$ cat src/rtl/pixel_stream_source_pkg.sv
// Shared constants and FSM state type for the pixel stream source.
package pixel_stream_source_pkg;

    localparam int unsigned WORD_BITS       = 8;
    localparam int unsigned BYTES_PER_PIXEL = 3;
    localparam int unsigned PIXEL_BITS      = WORD_BITS * BYTES_PER_PIXEL;

    typedef enum logic [2:0] {
        StIdle,
        StF0,
        StF1,
        StF2,
        StF3,
        StEmit,
        StDone
    } state_e;

endpackage

$ cat src/rtl/pixel_stream_source_raster_counter.sv
// Column/row position within the frame; advances once per accepted pixel.
module pixel_stream_source_raster_counter
    import pixel_stream_source_pkg::*;
#(
    parameter int unsigned DIM_W = 16
) (
    input  logic             clk,
    input  logic             reset_n,
    input  logic             clear,
    input  logic             advance,
    input  logic [DIM_W-1:0] width,
    input  logic [DIM_W-1:0] height,
    output logic             first_col,
    output logic             first_pix,
    output logic             last_pix
);

    logic [DIM_W-1:0] col_q;
    logic [DIM_W-1:0] row_q;
    logic             last_col;

    assign last_col  = (col_q == width - DIM_W'(1));
    assign first_col = (col_q == '0);
    assign first_pix = first_col && (row_q == '0);
    assign last_pix  = last_col && (row_q == height - DIM_W'(1));

    always_ff @(posedge clk or negedge reset_n) begin
        if (!reset_n) begin
            col_q <= '0;
            row_q <= '0;
        end else if (clear) begin
            col_q <= '0;
            row_q <= '0;
        end else if (advance) begin
            if (last_col) begin
                col_q <= '0;
                row_q <= row_q + DIM_W'(1);
            end else begin
                col_q <= col_q + DIM_W'(1);
            end
        end
    end

endmodule

$ cat src/rtl/pixel_stream_source.sv
// Streams a packed 24-bit frame from byte-wide synchronous memory, one pixel per 3 reads,
// with downstream ready back-pressure.
module pixel_stream_source
    import pixel_stream_source_pkg::*;
#(
    parameter int unsigned ADDR_W  = 20,
    parameter int unsigned DIM_W   = 16,
    parameter int unsigned PIXEL_W = PIXEL_BITS
) (
    input  logic                 clk,
    input  logic                 reset_n,
    input  logic                 start,
    input  logic [DIM_W-1:0]     width,
    input  logic [DIM_W-1:0]     height,
    input  logic [ADDR_W-1:0]    base_addr,
    output logic                 mem_rd,
    output logic [ADDR_W-1:0]    mem_addr,
    input  logic [WORD_BITS-1:0] mem_rdata,
    output logic [PIXEL_W-1:0]   data,
    output logic                 en,
    output logic                 hsync,
    output logic                 vsync,
    input  logic                 ready,
    output logic                 busy,
    output logic                 frame_done
);

    state_e state_q, state_d;

    logic [ADDR_W-1:0]    ptr_q, ptr_d;
    logic [DIM_W-1:0]     width_q, height_q;
    logic [WORD_BITS-1:0] b0_q, b1_q;
    logic [PIXEL_W-1:0]   data_q;
    logic                 en_q, hsync_q, vsync_q, mem_rd_q, busy_q, done_q;
    logic                 en_d, hsync_d, vsync_d, mem_rd_d, busy_d, done_d;
    logic [ADDR_W-1:0]    mem_addr_q, mem_addr_d;

    logic start_ok, accept, zero_dim;
    logic first_col, first_pix, last_pix;

    assign start_ok = (state_q == StIdle) && start;
    assign accept   = (state_q == StEmit) && ready;
    assign zero_dim = (width == '0) || (height == '0);

    pixel_stream_source_raster_counter #(
        .DIM_W(DIM_W)
    ) u_raster (
        .clk      (clk),
        .reset_n  (reset_n),
        .clear    (start_ok),
        .advance  (accept),
        .width    (width_q),
        .height   (height_q),
        .first_col(first_col),
        .first_pix(first_pix),
        .last_pix (last_pix)
    );

    always_ff @(posedge clk or negedge reset_n) begin
        if (!reset_n) begin
            state_q <= StIdle;
        end else begin
            state_q <= state_d;
        end
    end

    always_comb begin
        state_d = state_q;
        unique case (state_q)
            StIdle:  if (start) state_d = zero_dim ? StDone : StF0;
            StF0:    state_d = StF1;
            StF1:    state_d = StF2;
            StF2:    state_d = StF3;
            StF3:    state_d = StEmit;
            StEmit:  if (ready) state_d = last_pix ? StDone : StF0;
            StDone:  state_d = StIdle;
            default: state_d = StIdle;
        endcase
    end

    always_comb begin
        ptr_d = ptr_q;
        if (start_ok) begin
            ptr_d = base_addr;
        end else if (accept) begin
            ptr_d = ptr_q + ADDR_W'(BYTES_PER_PIXEL);
        end
    end

    // Outputs are registered from the next state so they line up with the state they belong to.
    always_comb begin
        mem_rd_d   = 1'b0;
        mem_addr_d = '0;
        unique case (state_d)
            StF0: begin
                mem_rd_d   = 1'b1;
                mem_addr_d = ptr_d;
            end
            StF1: begin
                mem_rd_d   = 1'b1;
                mem_addr_d = ptr_d + ADDR_W'(1);
            end
            StF2: begin
                mem_rd_d   = 1'b1;
                mem_addr_d = ptr_d + ADDR_W'(2);
            end
            default: ;
        endcase
        en_d    = (state_d == StEmit);
        hsync_d = en_d && first_col;
        vsync_d = en_d && first_pix;
        busy_d  = (state_d != StIdle);
        done_d  = (state_d == StDone);
    end

    always_ff @(posedge clk or negedge reset_n) begin
        if (!reset_n) begin
            ptr_q      <= '0;
            width_q    <= '0;
            height_q   <= '0;
            b0_q       <= '0;
            b1_q       <= '0;
            data_q     <= '0;
            en_q       <= 1'b0;
            hsync_q    <= 1'b0;
            vsync_q    <= 1'b0;
            mem_rd_q   <= 1'b0;
            mem_addr_q <= '0;
            busy_q     <= 1'b0;
            done_q     <= 1'b0;
        end else begin
            ptr_q <= ptr_d;
            if (start_ok) begin
                width_q  <= width;
                height_q <= height;
            end
            // Read data arrives one cycle after its strobe, so each byte lands a state later.
            if (state_q == StF1) b0_q <= mem_rdata;
            if (state_q == StF2) b1_q <= mem_rdata;
            if (state_q == StF3) data_q <= {mem_rdata, b1_q, b0_q};
            en_q       <= en_d;
            hsync_q    <= hsync_d;
            vsync_q    <= vsync_d;
            mem_rd_q   <= mem_rd_d;
            mem_addr_q <= mem_addr_d;
            busy_q     <= busy_d;
            done_q     <= done_d;
        end
    end

    assign mem_rd     = mem_rd_q;
    assign mem_addr   = mem_addr_q;
    assign data       = data_q;
    assign en         = en_q;
    assign hsync      = hsync_q;
    assign vsync      = vsync_q;
    assign busy       = busy_q;
    assign frame_done = done_q;

endmodule
$ cat config.mk
export PLATFORM = asap7
export DESIGN_NAME = pixel_stream_source
export DESIGN_NICKNAME = d
export VERILOG_FILES = /design/src/rtl/pixel_stream_source_pkg.sv /design/src/rtl/pixel_stream_source_raster_counter.sv /design/src/rtl/pixel_stream_source.sv
export SDC_FILE = /design/constraint.sdc
export NUM_CORES = 1
export LEC_CHECK = 0
export BUFFER_PORTS_ARGS = -buffer_cell BUFx2_ASAP7_75t_R
export CORE_ASPECT_RATIO = 1.25
export CORE_UTILIZATION = 45
export CORNER = BC
export DETAILED_ROUTE_END_ITERATION = 6
export HOLD_SLACK_MARGIN = 10.0
export PLACE_DENSITY = 0.79
export SLEW_MARGIN = 30
export SYNTH_ARGS = -nofsm -noshare
export SYNTH_HDL_FRONTEND = slang
export SYNTH_SLANG_ARGS = --single-unit
$ cat constraint.sdc
# times in ps, capacitances in fF
create_clock -name clk -period 290 [get_ports clk]
set_input_delay 58 -clock clk [delete_from_list [all_inputs] [get_ports clk]]
set_output_delay 58 -clock clk [all_outputs]
set_load 0.5 [all_outputs]
Yosys cells after proc, flatten, opt, wreduce, memory -nomap -nowiden --
Index checks and enable logic that the tools add are counted.
Word-level totals: flip-flop bits (word level) 153, input bits 64, output and inout bits 50, logic and storage cells 67
Operators by class: add/sub/neg operators 7, eq/ne operators 12, muxes and demuxes 15, reductions and logical operators 17
Operators with widths (number):
- $mux 16 | 6
- $logic_not 16->1 | 4
- $pmux 20 s3 | 1
- $add 20x2->20 const B | 2
- $mux 20 | 2
- $add 16x1->16 const B | 2
- $eq 16x16->1 | 2
- $sub 16x1->16 const B | 2
- $add 20x1->20 const B | 1
- $pmux 3 s6 | 1
- $eq 3x2->1 const B | 4
- $eq 3x3->1 const B | 4
- $mux 3 | 4
- $eq 3x1->1 const B | 2
- $logic_and 1x1->1 | 6
- $reduce_bool 2->1 | 2
- $logic_not 3->1 | 1
- $reduce_bool 3->1 | 1
- $reduce_or 3->1 | 1
- $reduce_and 2->1 | 1
- $logic_or 1x1->1 | 1
- $mux 1 | 1

Longest topological paths before layout --
Gate-level depths: netlist of run 1.
depth in word-level cells 9, mapped depth 13, depth with buffers taken out 11

By module --
Synthesis of run 1 repeated with hierarchy kept, for this count alone.
Second synthesis, totals: cells, all modules 997, area total of the unflattened synthesis 138.700 um2
By module, submodules not included:
- pixel_stream_source | times used 1, cells each 682, area each 96.549 um2, seq. area each 45.869 um2
- pixel_stream_source_raster_counter | times used 1, cells each 315, area each 42.151 um2, seq. area each 12.131 um2

Least setup slack after synthesis of run 1 --
No wires, ideal clock.
kind flip-flop to flip-flop, start point reg width_q[4], end point reg u_raster.row_q[13], setup time 14.6 ps, arrival time 322.0 ps, required time 275.4 ps, path slack -46.7 ps, stages on the path, launching flop included 12, buffers on the path 2, clock period less this slack 336.7 ps, path through DFFASRHQNx1 -> AND4x1 -> BUFx3 -> AND4x2 -> XNOR2x2 -> OR5x1 -> OR5x1 -> AO21x1 -> BUFx3 -> OR4x1 -> XOR2x2 -> AND2x2
Between the ends: longest elaborated chain between the ends 4
Ends and longest elaborated chain:
- start: declaration | RTL line pixel_stream_source.sv:31 | logic [DIM_W-1:0] width_q, height_q;
- start signal: assignment | RTL line pixel_stream_source.sv:134 | width_q <= width;
- $sub 16x1->16 | RTL line pixel_stream_source_raster_counter.sv:22 | assign last_col = (col_q == width - DIM_W'(1));
- $eq 16x16->1 | RTL line pixel_stream_source_raster_counter.sv:22
- $reduce_bool 2->1 (no source line)
- $reduce_and 2->1 (no source line)
- end signal: assignment | RTL line pixel_stream_source_raster_counter.sv:37 | row_q <= row_q + DIM_W'(1);
- end: declaration | RTL line pixel_stream_source_raster_counter.sv:19 | logic [DIM_W-1:0] row_q;
No other way between the ends. A chain may end at the register's enable or synchronous reset.

Final worst setup path of run 1 --
start point reg width_q[2], end point reg u_raster.row_q[14]
Same word-level chain as after synthesis.

==> results of run 1 <==
==> worst max-delay path, stage by stage (launching register included) <==
cell         delay [ps]
DFFASRHQNx1          43
AND4x2               34
AND4x2               30
XNOR2x2              26
OR5x1                25
OR5x1                35
AO21x2               25
BUFx3                17
OR3x1                23
XNOR2x1              10
AND2x2               16
==> worst max-delay path by stage <==
stage	end	cells past startpoint
final	u_raster.row_q[14]$_DFFE_PN0P_	10
after global placement	mem_addr[18]$_DFF_PN0_	11
after detailed placement	u_raster.row_q[8]$_DFFE_PN0P_	11
after CTS	u_raster.row_q[8]$_DFFE_PN0P_	10
after global routing	u_raster.row_q[14]$_DFFE_PN0P_	11
after floorplan	u_raster.row_q[13]$_DFFE_PN0P_	11
==> kinds of logic after synthesis <==
| group | count (synthesis) |
|---|---|
| AOI/OAI and AO/OA | 259 |
| xor gates and xnor gates | 44 |
| adders and majority gates | 1 |
| buffers and inverters | 174 |
| DFF | 153 |
| other | 1 |
| and+or+nand+nor | 385 |
==> routing by layer <==
layer	vias up	GRT usage (%)	wire (um)
M2	6008	20.6	1080
M3	619	21.8	1660
M6	0	0	0
M5	0	3.19	103
M4	98	2.25	294
M7	-	0	0
M1	4285	-	-
==> stage by stage <==
stage	cell area, sq um	setup WS (ps)	total power, mW	std cells	util [%]
finish	183	-11.2	5.25	1636	58.7
detailed placement	173	-14.0	4.43	1558	55.5
global placement	173	-10.6	4.40	1558	55.5
global route	183	-18.2	5.42	1636	58.7
floorplan	148	-34.6	3.63	1169	-
CTS	182	-12.8	5.22	1630	58.4
==> power breakdown <==
| part | total, mW | internal [mW] | switching [mW] |
|---|---|---|---|
| logic | 3.09 | 1.65 | 1.45 |
| clock network | 0.738 | 0.378 | 0.360 |
| registers | 1.42 | 1.19 | 0.225 |
| total | 5.25 | 3.22 | 2.03 |
==> what timing repair did <==
item | 4_1_cts | 5_1_grt
endpoints found under the setup margin | 35 | 41
setup buffers | 4 | 6
resized for setup | 11 | 6
cloned | 2 | 0
hold endpoints to repair | 42 | 0
pin swaps | 10 | 21
hold buffers | 34 | 0
==> flip-flops by register name (all words and copies together) (netlist names) <==
name	flops
vsync	1
b0_q	8
mem_addr	20
en	1
data	24
u_raster.col_q	16
width_q	16
b1_q	8
frame_done	1
mem_rd	1
height_q	16
state_q	3
busy	1
hsync	1
ptr_q	20
u_raster.row_q	16
==> layout make-up <==
type | instances | area, sq um | share of cell area, %
tap | 146 | 4.26 | 2.32
sequential | 153 | 58.0 | 31.7
tie | 153 | 6.69 | 3.65
clock inverter | 14 | 2.03 | 1.11
clock buffer | 18 | 3.54 | 1.93
multi-input combinational | 690 | 74.4 | 40.6
timing repair buffer | 347 | 29.1 | 15.9
inverter | 115 | 5.10 | 2.79
==> layout by cell type (no fill, tap or decap), types with 12 or more instances in the layout <==
| master | n |
|---|---|
| AND2x2 | 60 |
| AND3x1 | 39 |
| AND4x1 | 29 |
| AND5x1 | 12 |
| AO21x1 | 112 |
| AOI21x1 | 19 |
| BUFx10 | 16 |
| BUFx2 | 146 |
| BUFx3 | 185 |
| BUFx6f | 14 |
| DFFASRHQNx1 | 153 |
| INVx1 | 110 |
| NAND2x1 | 48 |
| NOR2x1 | 75 |
| OA21x2 | 45 |
| OAI21x1 | 25 |
| OR2x2 | 13 |
| OR3x1 | 44 |
| OR4x1 | 16 |
| OR5x1 | 16 |
| TIEHIx1 | 153 |
| XNOR2x2 | 24 |
| XOR2x2 | 15 |
==> impl_metrics.env, run 1 <==
export IMPL_yosys_area_top_type="DFFASRHQNx1"
export IMPL_drt_wl_total_um=3140
export IMPL_hold_ws_ps=14.8
export IMPL_cts_root_buffer="BUFx4"
export IMPL_synth_simple_area_share_pct=26.3
export IMPL_synth_compound_area_share_pct=20.5
export IMPL_path_max_fanout=4
export IMPL_first_pass_iters=4
export IMPL_startpoint="width_q[2]$_DFFE_PN0P_"
export IMPL_setup_violations=32
export IMPL_synthesis_area_sq_um=141
export IMPL_avgViaCountPerCell=6.73
export IMPL_min_period_over_period_pct=104
export IMPL_p_leak_nw=101
export IMPL_async_reset_ff_share_pct=100
export IMPL_r2r_cells=10
export IMPL_setup_slack_ps=-11.2
export IMPL_rr_endpoint="u_raster.row_q[14]$_DFFE_PN0P_"
export IMPL_rr_startpoint="width_q[2]$_DFFE_PN0P_"
export IMPL_track_usage_pct=9.86
export IMPL_clock_latency_ps=64
export IMPL_cts_tree="done"
export IMPL_boundaryPins=114
export IMPL_coreArea_sq_um=312
export IMPL_hold_end="ptr_q[8]$_DFF_PN0_"
export IMPL_cts_htree_levels=4
export IMPL_synth_area_top_cells="DFFASRHQNx1 41%, AO21x1 7.1%, NOR2x1 4.7%, AND2x2 3.8%, INVx1 3.5%"
export IMPL_synth_cell_type_count=45
export IMPL_die_x_um=17.8
export IMPL_grt_pass1_vias=10398
export IMPL_yosysMostFrequentCell="DFFASRHQNx1"
export IMPL_arrival_ps=351
export IMPL_globalRouteOverflowTotal=0
export IMPL_dieArea_sq_um=389
export IMPL_max_cap_viol_count=0
export IMPL_antenna_cells=0
export IMPL_layout_drive_gt1_share_pct=40.5
export IMPL_cts_sinks=153
export IMPL_grt_max_degree=54
export IMPL_ys_seq_area_share_pct=41.0
export IMPL_synth_adder_area_share_pct=0.0929
export IMPL_clock_skew_ps=4.39
export IMPL_fmax_mhz=3320
export IMPL_violations="setup timing"
export IMPL_synth_top_area_share_pct=41.0
export IMPL_nets=1541
export IMPL_wl_per_cell_um=1.92
export IMPL_cp_required_ps=339
export IMPL_ys_flop_type="DFFASRHQNx1"
export IMPL_drv_slew=0
export IMPL_die_h_um=21.8
export IMPL_numPortBuffers=113
export IMPL_avgSynthCellArea_sq_um=0.139
export IMPL_start_util_pct=45.3
export IMPL_cts_inserted_buffers=17
export IMPL_synthTopCellsByCount="153 x DFFASRHQNx1, 114 x AO21x1, 113 x INVx1"
export IMPL_fin_setup_tns_ps=-233
export IMPL_power_density_mw_per_mm2=28700
export IMPL_path_class="reg -> reg"
export IMPL_worst_slew_pin_transition_ps=178
export IMPL_min_path_cells=3
export IMPL_min_delay_start="base_addr[8]"
export IMPL_areaGrowthSynthToFinish_pct=29.6
export IMPL_ant_nets=0
export IMPL_synth_xor_area_share_pct=5.05
export IMPL_gp_congestion=0.583
export IMPL_rows=73
export IMPL_endpoint_kind="register"
export IMPL_slew_headroom_pct=44.4
export IMPL_detailroute_via_count=11010
export IMPL_crit_path_start_kind="register"
export IMPL_rsz0062_at_grt="yes"
export IMPL_fin_crit_ps=301
export IMPL_grt_pass1_wl_um=5000
export IMPL_synth_seq_cells=153
export IMPL_initialDrtViolationCount=189
export IMPL_cts_buffer_depth=2
export IMPL_final_hold_violation_count=0
export IMPL_path_clk_slew_ps=14
export IMPL_dp_hpwl_um=2420
export IMPL_postSynthCellCount=1017
export IMPL_yosys_warnings=1
export IMPL_drc=0
export IMPL_synth_comb_area_leader="simple AND/OR/NAND/NOR gates"
export IMPL_hp_class="in -> reg"
export IMPL_peakVddDrop_mv=9.84
export IMPL_outcome="finished with violations"
export IMPL_ff2ff_setup_slack_ps=-11
export IMPL_fillCellCount=1567
Power figures use the tool's default switching activity.
==> run 2, diff against run 1 <==
--- a/config.mk
+++ b/config.mk
@@ -12,6 +12,7 @@
 export DETAILED_ROUTE_END_ITERATION = 6
 export HOLD_SLACK_MARGIN = 10.0
 export PLACE_DENSITY = 0.79
+export SKIP_CTS_REPAIR_TIMING = 1
 export SLEW_MARGIN = 30
 export SYNTH_ARGS = -nofsm -noshare
 export SYNTH_HDL_FRONTEND = slang
==> run 2 against run 1 <==
Compared with the run above: the flow still finishes with violations (setup timing); worst hold slack worse by 0.37 ps; highest routed layer unchanged; clock skew is 0.26 ps lower; clock power hardly changed; non-clock buffer count is 2 higher; global-route usage is 0.21 points lower; cell count is 0.12% higher.
==> impl_metrics.env, run 2 (synthesis results as in run 1) <==
export IMPL_path_class="reg -> reg"
export IMPL_wl_per_cell_um=1.92
export IMPL_nets=1543
export IMPL_fmax_mhz=3310
export IMPL_p_sw_mw=2.04
export IMPL_detailroute_via_count=11099
export IMPL_max_stage_delay_ps=43
export IMPL_startpoint="width_q[1]$_DFFE_PN0P_"
export IMPL_grt_pass1_vias=10167
export IMPL_cts_htree_levels=4
export IMPL_final_common_cell="BUFx3"
export IMPL_cts_tree="done"
export IMPL_grt_pass1_wl_um=4890
export IMPL_internal_power_mw=3.23
export IMPL_min_period_over_period_pct=104
export IMPL_path_max_fanout=7
export IMPL_rsz0062_at_grt="yes"
export IMPL_track_usage_pct=9.65
export IMPL_largest_register_ffs=24
export IMPL_cts_inserted_buffers=17
export IMPL_switching_share_pct=38.7
export IMPL_drc=0
export IMPL_multi_input_area_sq_um=74.3
export IMPL_min_delay_start="base_addr[8]"
export IMPL_setup_violations=34
export IMPL_grt_max_degree=54
export IMPL_die_x_um=17.8
export IMPL_crit_path_start_kind="register"
export IMPL_outcome="finished with violations"
export IMPL_register_area_sq_um=58.0
export IMPL_die_h_um=21.8
export IMPL_boundaryPins=114
export IMPL_cp_cell_sequence="AND4x2, AND4x2, XNOR2x2, OR5x1, OR5x1, AO21x2, BUFx6f, OR3x1, XNOR2x1, AND2x2"
export IMPL_rr_startpoint="width_q[1]$_DFFE_PN0P_"
export IMPL_antenna_cells=0
export IMPL_crit_slowest_cell="DFFASRHQNx1"
export IMPL_rr_endpoint="u_raster.row_q[8]$_DFFE_PN0P_"
export IMPL_r2r_cells=10
export IMPL_areaGrowthSynthToFinish_pct=29.8
export IMPL_layout_common_cells="184 x BUFx3, 153 x DFFASRHQNx1, 153 x TIEHIx1"
export IMPL_rows=73
export IMPL_peakVddDrop_mv=9.84
export IMPL_p_leak_nw=102
export IMPL_avgViaCountPerCell=6.78
export IMPL_coreArea_sq_um=312
export IMPL_pre_cts_ws_ps=-14.0
export IMPL_combPwrFrac_pct=59.2
export IMPL_ant_nets=0
export IMPL_cp_required_ps=339
export IMPL_worst_slew_pin_transition_ps=170
export IMPL_seqPwrFrac_pct=26.8
export IMPL_clock_latency_ps=64
export IMPL_drt_wl_total_um=3150
export IMPL_hold_end="ptr_q[8]$_DFF_PN0_"
export IMPL_max_cap_viol_count=0
export IMPL_start_util_pct=45.3
export IMPL_min_path_cells=3
export IMPL_power_density_mw_per_mm2=28800
export IMPL_endpoint_kind="register"
export IMPL_first_pass_iters=4
export IMPL_fin_setup_tns_ps=-255
export IMPL_dieArea_sq_um=389
export IMPL_cts_sinks=153
export IMPL_hp_class="in -> reg"
export IMPL_cts_root_buffer="BUFx4"
export IMPL_cts_buffer_depth=2
export IMPL_setup_slack_ps=-12.1
export IMPL_fillCellCount=1556
export IMPL_slew_headroom_pct=46.7
export IMPL_numPortBuffers=113
export IMPL_layout_drive_gt1_share_pct=40.5
export IMPL_initialDrtViolationCount=190
export IMPL_ff2ff_setup_slack_ps=-12
export IMPL_arrival_ps=352
export IMPL_clock_skew_ps=4.13
export IMPL_fin_crit_ps=302
export IMPL_violations="setup timing"
export IMPL_path_clk_slew_ps=13
export IMPL_p_clk_share_pct=14.0
export IMPL_drv_slew=0
export IMPL_globalRouteOverflowTotal=0
export IMPL_dp_hpwl_um=2420
export IMPL_gp_congestion=0.583
export IMPL_final_hold_violation_count=0
[run 2: routing by layer]
layer	wire, um	vias to the layer above	global-route usage (%)
M7	0	-	0
M6	0	0	0
M5	99	0	3.24
M4	274	86	2.26
M3	1680	615	21.0
M2	1090	6110	20.4
M1	-	4288	-
[run 2: layout make-up]
type / count / share of cell area [%]
Multi-Input combinational cell: 690 / 40.5
Sequential cell: 153 / 31.6
Timing Repair Buffer: 349 / 16.1
Tie cell: 153 / 3.65
Inverter: 115 / 2.78
Tap cell: 146 / 2.32
Clock buffer: 18 / 1.93
Clock inverter: 14 / 1.10
[run 2: worst max path at each step]
stage	slack (ps)	end
final	-12	u_raster.row_q[8]$_DFFE_PN0P_
after global routing	-19	u_raster.row_q[4]$_DFFE_PN0P_
after global placement	-11	mem_addr[18]$_DFF_PN0_
after CTS	-19	u_raster.row_q[8]$_DFFE_PN0P_
after detailed placement	-14	u_raster.row_q[8]$_DFFE_PN0P_
after floorplan	-35	u_raster.row_q[13]$_DFFE_PN0P_
[run 2: through the flow]
stage	cells	total power, mW	hold slack (ps)	utilization [%]	area [sq um]
after floorplan	1169	3.63	41.1	-	148
after global placement	1558	4.40	46.6	55.5	173
after detailed placement	1558	4.43	46.6	55.5	173
after CTS	1590	5.17	3.74	57.3	179
after global routing	1638	5.44	11.5	58.8	183
final	1638	5.27	14.5	58.8	183
[run 2: power groups by stage]
stage | Clock [mW] | Sequential (mW) | Combinational, mW
2_1_floorplan | 0 | 1.45 | 2.17
3_3_place_gp | 0 | 1.43 | 2.97
3_5_place_dp | 0 | 1.43 | 3.00
4_1_cts | 0.744 | 1.42 | 3.01
5_1_grt | 0.771 | 1.43 | 3.24
6_report | 0.738 | 1.41 | 3.12
[run 2: worst max-delay path: cells and delay by family (launching register included)]
kind	cells	cell delay [ps]
XOR/XNOR	2	35
AO/OA/AOI/OAI	1	25
flip-flops	1	43
AND/OR/NAND/NOR	6	164
buffers and inverters	1	18
==> run 3, diff against run 2 <==
--- a/config.mk
+++ b/config.mk
@@ -7,11 +7,11 @@
 export LEC_CHECK = 0
 export BUFFER_PORTS_ARGS = -buffer_cell BUFx2_ASAP7_75t_R
 export CORE_ASPECT_RATIO = 1.25
-export CORE_UTILIZATION = 45
+export CORE_UTILIZATION = 35
 export CORNER = BC
 export DETAILED_ROUTE_END_ITERATION = 6
 export HOLD_SLACK_MARGIN = 10.0
-export PLACE_DENSITY = 0.79
+export PLACE_DENSITY = 0.67
 export SKIP_CTS_REPAIR_TIMING = 1
 export SLEW_MARGIN = 30
 export SYNTH_ARGS = -nofsm -noshare
==> run 3 against run 2 <==
Compared with the run above: global-route usage fell by 1.7 points; register-to-register slack worse by 11 ps; clock power up 33%; clock-buffer cell count increased by 2; cell count rose by 0.24%; setup slack worse by 11 ps; worst hold slack worse by 1.4 ps; first-iteration DRC count is 12% higher; combinational power is 1% lower; the flow still finishes with violations (setup timing); die area grew 26%.
==> impl_metrics.env, run 3 (synthesis results as in run 1) <==
export IMPL_outcome="finished with violations"
export IMPL_violations="setup timing"
export IMPL_largest_register_ffs=24
export IMPL_rows=82
export IMPL_crit_slowest_cell="DFFASRHQNx1"
export IMPL_rr_endpoint="u_raster.row_q[8]$_DFFE_PN0P_"
export IMPL_cts_inserted_buffers=17
export IMPL_nets=1529
export IMPL_detailroute_via_count=10904
export IMPL_combPwrFrac_pct=56.3
export IMPL_drv_slew=0
export IMPL_seqPwrFrac_pct=25.8
export IMPL_grt_pass1_vias=10006
export IMPL_internal_power_mw=3.43
export IMPL_layout_drive_gt1_share_pct=39.4
export IMPL_coreArea_sq_um=397
export IMPL_arrival_ps=357
export IMPL_ant_nets=0
export IMPL_max_cap_viol_count=0
export IMPL_cts_htree_levels=4
export IMPL_cts_buffer_depth=2
export IMPL_min_period_over_period_pct=108
export IMPL_cp_required_ps=333
export IMPL_rr_startpoint="u_raster.col_q[6]$_DFFE_PN0P_"
export IMPL_wl_per_cell_um=1.95
export IMPL_r2r_cells=10
export IMPL_drt_wl_total_um=3210
export IMPL_grt_max_degree=48
export IMPL_rsz0062_at_grt="yes"
export IMPL_p_leak_nw=102
export IMPL_final_hold_violation_count=0
export IMPL_numPortBuffers=113
export IMPL_min_delay_start="width[6]"
export IMPL_ff2ff_setup_slack_ps=-23
export IMPL_hold_end="width_q[6]$_DFFE_PN0P_"
export IMPL_fin_crit_ps=313
export IMPL_endpoint_kind="register"
export IMPL_fmax_mhz=3190
export IMPL_gp_congestion=0.592
export IMPL_start_util_pct=35.6
export IMPL_fillCellCount=1977
export IMPL_setup_slack_ps=-23.4
export IMPL_cts_root_buffer="BUFx8"
export IMPL_setup_violations=37
export IMPL_track_usage_pct=7.92
export IMPL_cpMostUsedCell="OR5x1"
export IMPL_avgViaCountPerCell=6.64
export IMPL_place_inst=1572
export IMPL_pre_cts_ws_ps=-34.7
export IMPL_worst_slew_pin_transition_ps=108
export IMPL_power_density_mw_per_mm2=29800
export IMPL_grt_pass1_wl_um=4980
export IMPL_die_x_um=20.0
export IMPL_path_max_fanout=7
export IMPL_cp_num_buf_inv=1
export IMPL_drc=0
export IMPL_min_path_cells=2
export IMPL_p_clk_share_pct=17.9
export IMPL_max_stage_delay_ps=59
export IMPL_fin_area_sq_um=184
export IMPL_fin_total_pwr_mw=5.47
export IMPL_path_depth=10
export IMPL_place_area_sq_um=173
export IMPL_p_sw_mw=2.04
export IMPL_peakVddDrop_mv=7.99
export IMPL_layout_common_cells="174 x BUFx3, 153 x DFFASRHQNx1, 153 x TIEHIx1"
export IMPL_critPathTopFamily="simple AND/OR/NAND/NOR gates"
export IMPL_path_class="reg -> reg"
export IMPL_clock_latency_ps=62
export IMPL_initialDrtViolationCount=212
export IMPL_dp_hpwl_um=2490
export IMPL_crit_path_start_kind="register"
export IMPL_cts_tree="done"
export IMPL_die_h_um=24.5
export IMPL_antenna_cells=0
export IMPL_first_pass_iters=4
export IMPL_cp_cell_sequence="XNOR2x2, AND3x1, AO211x2, OR5x1, OR5x1, AO21x2, BUFx6f, OR3x1, XNOR2x1, AND2x2"
export IMPL_areaGrowthSynthToFinish_pct=30.0
export IMPL_fin_setup_tns_ps=-496
export IMPL_switching_share_pct=37.3
export IMPL_globalRouteOverflowTotal=0
export IMPL_slew_headroom_pct=66.3
export IMPL_clock_skew_ps=7.38
export IMPL_final_common_cell="BUFx3"
export IMPL_path_clk_slew_ps=11
export IMPL_boundaryPins=114
export IMPL_instances_no_fill=1642
export IMPL_dieArea_sq_um=489
export IMPL_hp_class="in -> reg"
export IMPL_cts_sinks=153
run 3: worst max path at each step:
stage	from	endpoint
final	u_raster.col_q[6]$_DFFE_PN0P_	u_raster.row_q[8]$_DFFE_PN0P_
after global routing	width_q[2]$_DFFE_PN0P_	u_raster.row_q[8]$_DFFE_PN0P_
after CTS	width_q[2]$_DFFE_PN0P_	u_raster.row_q[8]$_DFFE_PN0P_
after detailed placement	u_raster.col_q[6]$_DFFE_PN0P_	u_raster.row_q[8]$_DFFE_PN0P_
after global placement	width_q[1]$_DFFE_PN0P_	u_raster.row_q[8]$_DFFE_PN0P_
after floorplan	width_q[4]$_DFFE_PN0P_	u_raster.row_q[13]$_DFFE_PN0P_
run 3: area by class of cell:
type	instances	area [sq um]	area share (%)
multi-input combinational	690	73.8	40.2
sequential	153	58.0	31.6
timing repair buffer	335	28.3	15.4
tie	153	6.69	3.64
clock buffer	20	5.79	3.15
inverter	115	5.10	2.78
tap	164	4.78	2.60
clock inverter	12	1.30	0.706
run 3: metrics by stage:
| step | utilization (%) | hold WS (ps) |
|---|---|---|
| 2_1_floorplan | - | 41.1 |
| 3_3_place_gp | 43.6 | 47.7 |
| 3_5_place_dp | 43.6 | 47.8 |
| 4_1_cts | 45.4 | 0.216 |
| 5_1_grt | 46.3 | 10.3 |
| 6_report | 46.3 | 13.1 |
run 3: layer usage:
layer | up-vias | wire, um | GRT usage (%) | share of wire, %
M7 | - | 0 | 0 | 0
M6 | 2 | 0 | 0 | 0
M5 | 2 | 60 | 1.75 | 1.9
M4 | 65 | 218 | 2.04 | 6.8
M3 | 528 | 1720 | 17.5 | 54
M2 | 6046 | 1210 | 17.0 | 38
M1 | 4261 | - | - | -
run 3: power groups by stage:
stage	logic [mW]	clock network (mW)	registers [mW]
after floorplan	2.17	0	1.45
after CTS	3.04	0.990	1.41
final	3.08	0.981	1.41
after global placement	3.01	0	1.42
after detailed placement	3.03	0	1.43
after global routing	3.21	1.02	1.43
run 3: worst reg2reg max path, stage by stage (launching register included):
cell and delay, ps:
DFFASRHQNx1 59, XNOR2x2 39, AND3x1 17, AO211x2 16, OR5x1 32, OR5x1 38
AO21x2 29, BUFx6f 19, OR3x1 23, XNOR2x1 10, AND2x2 16
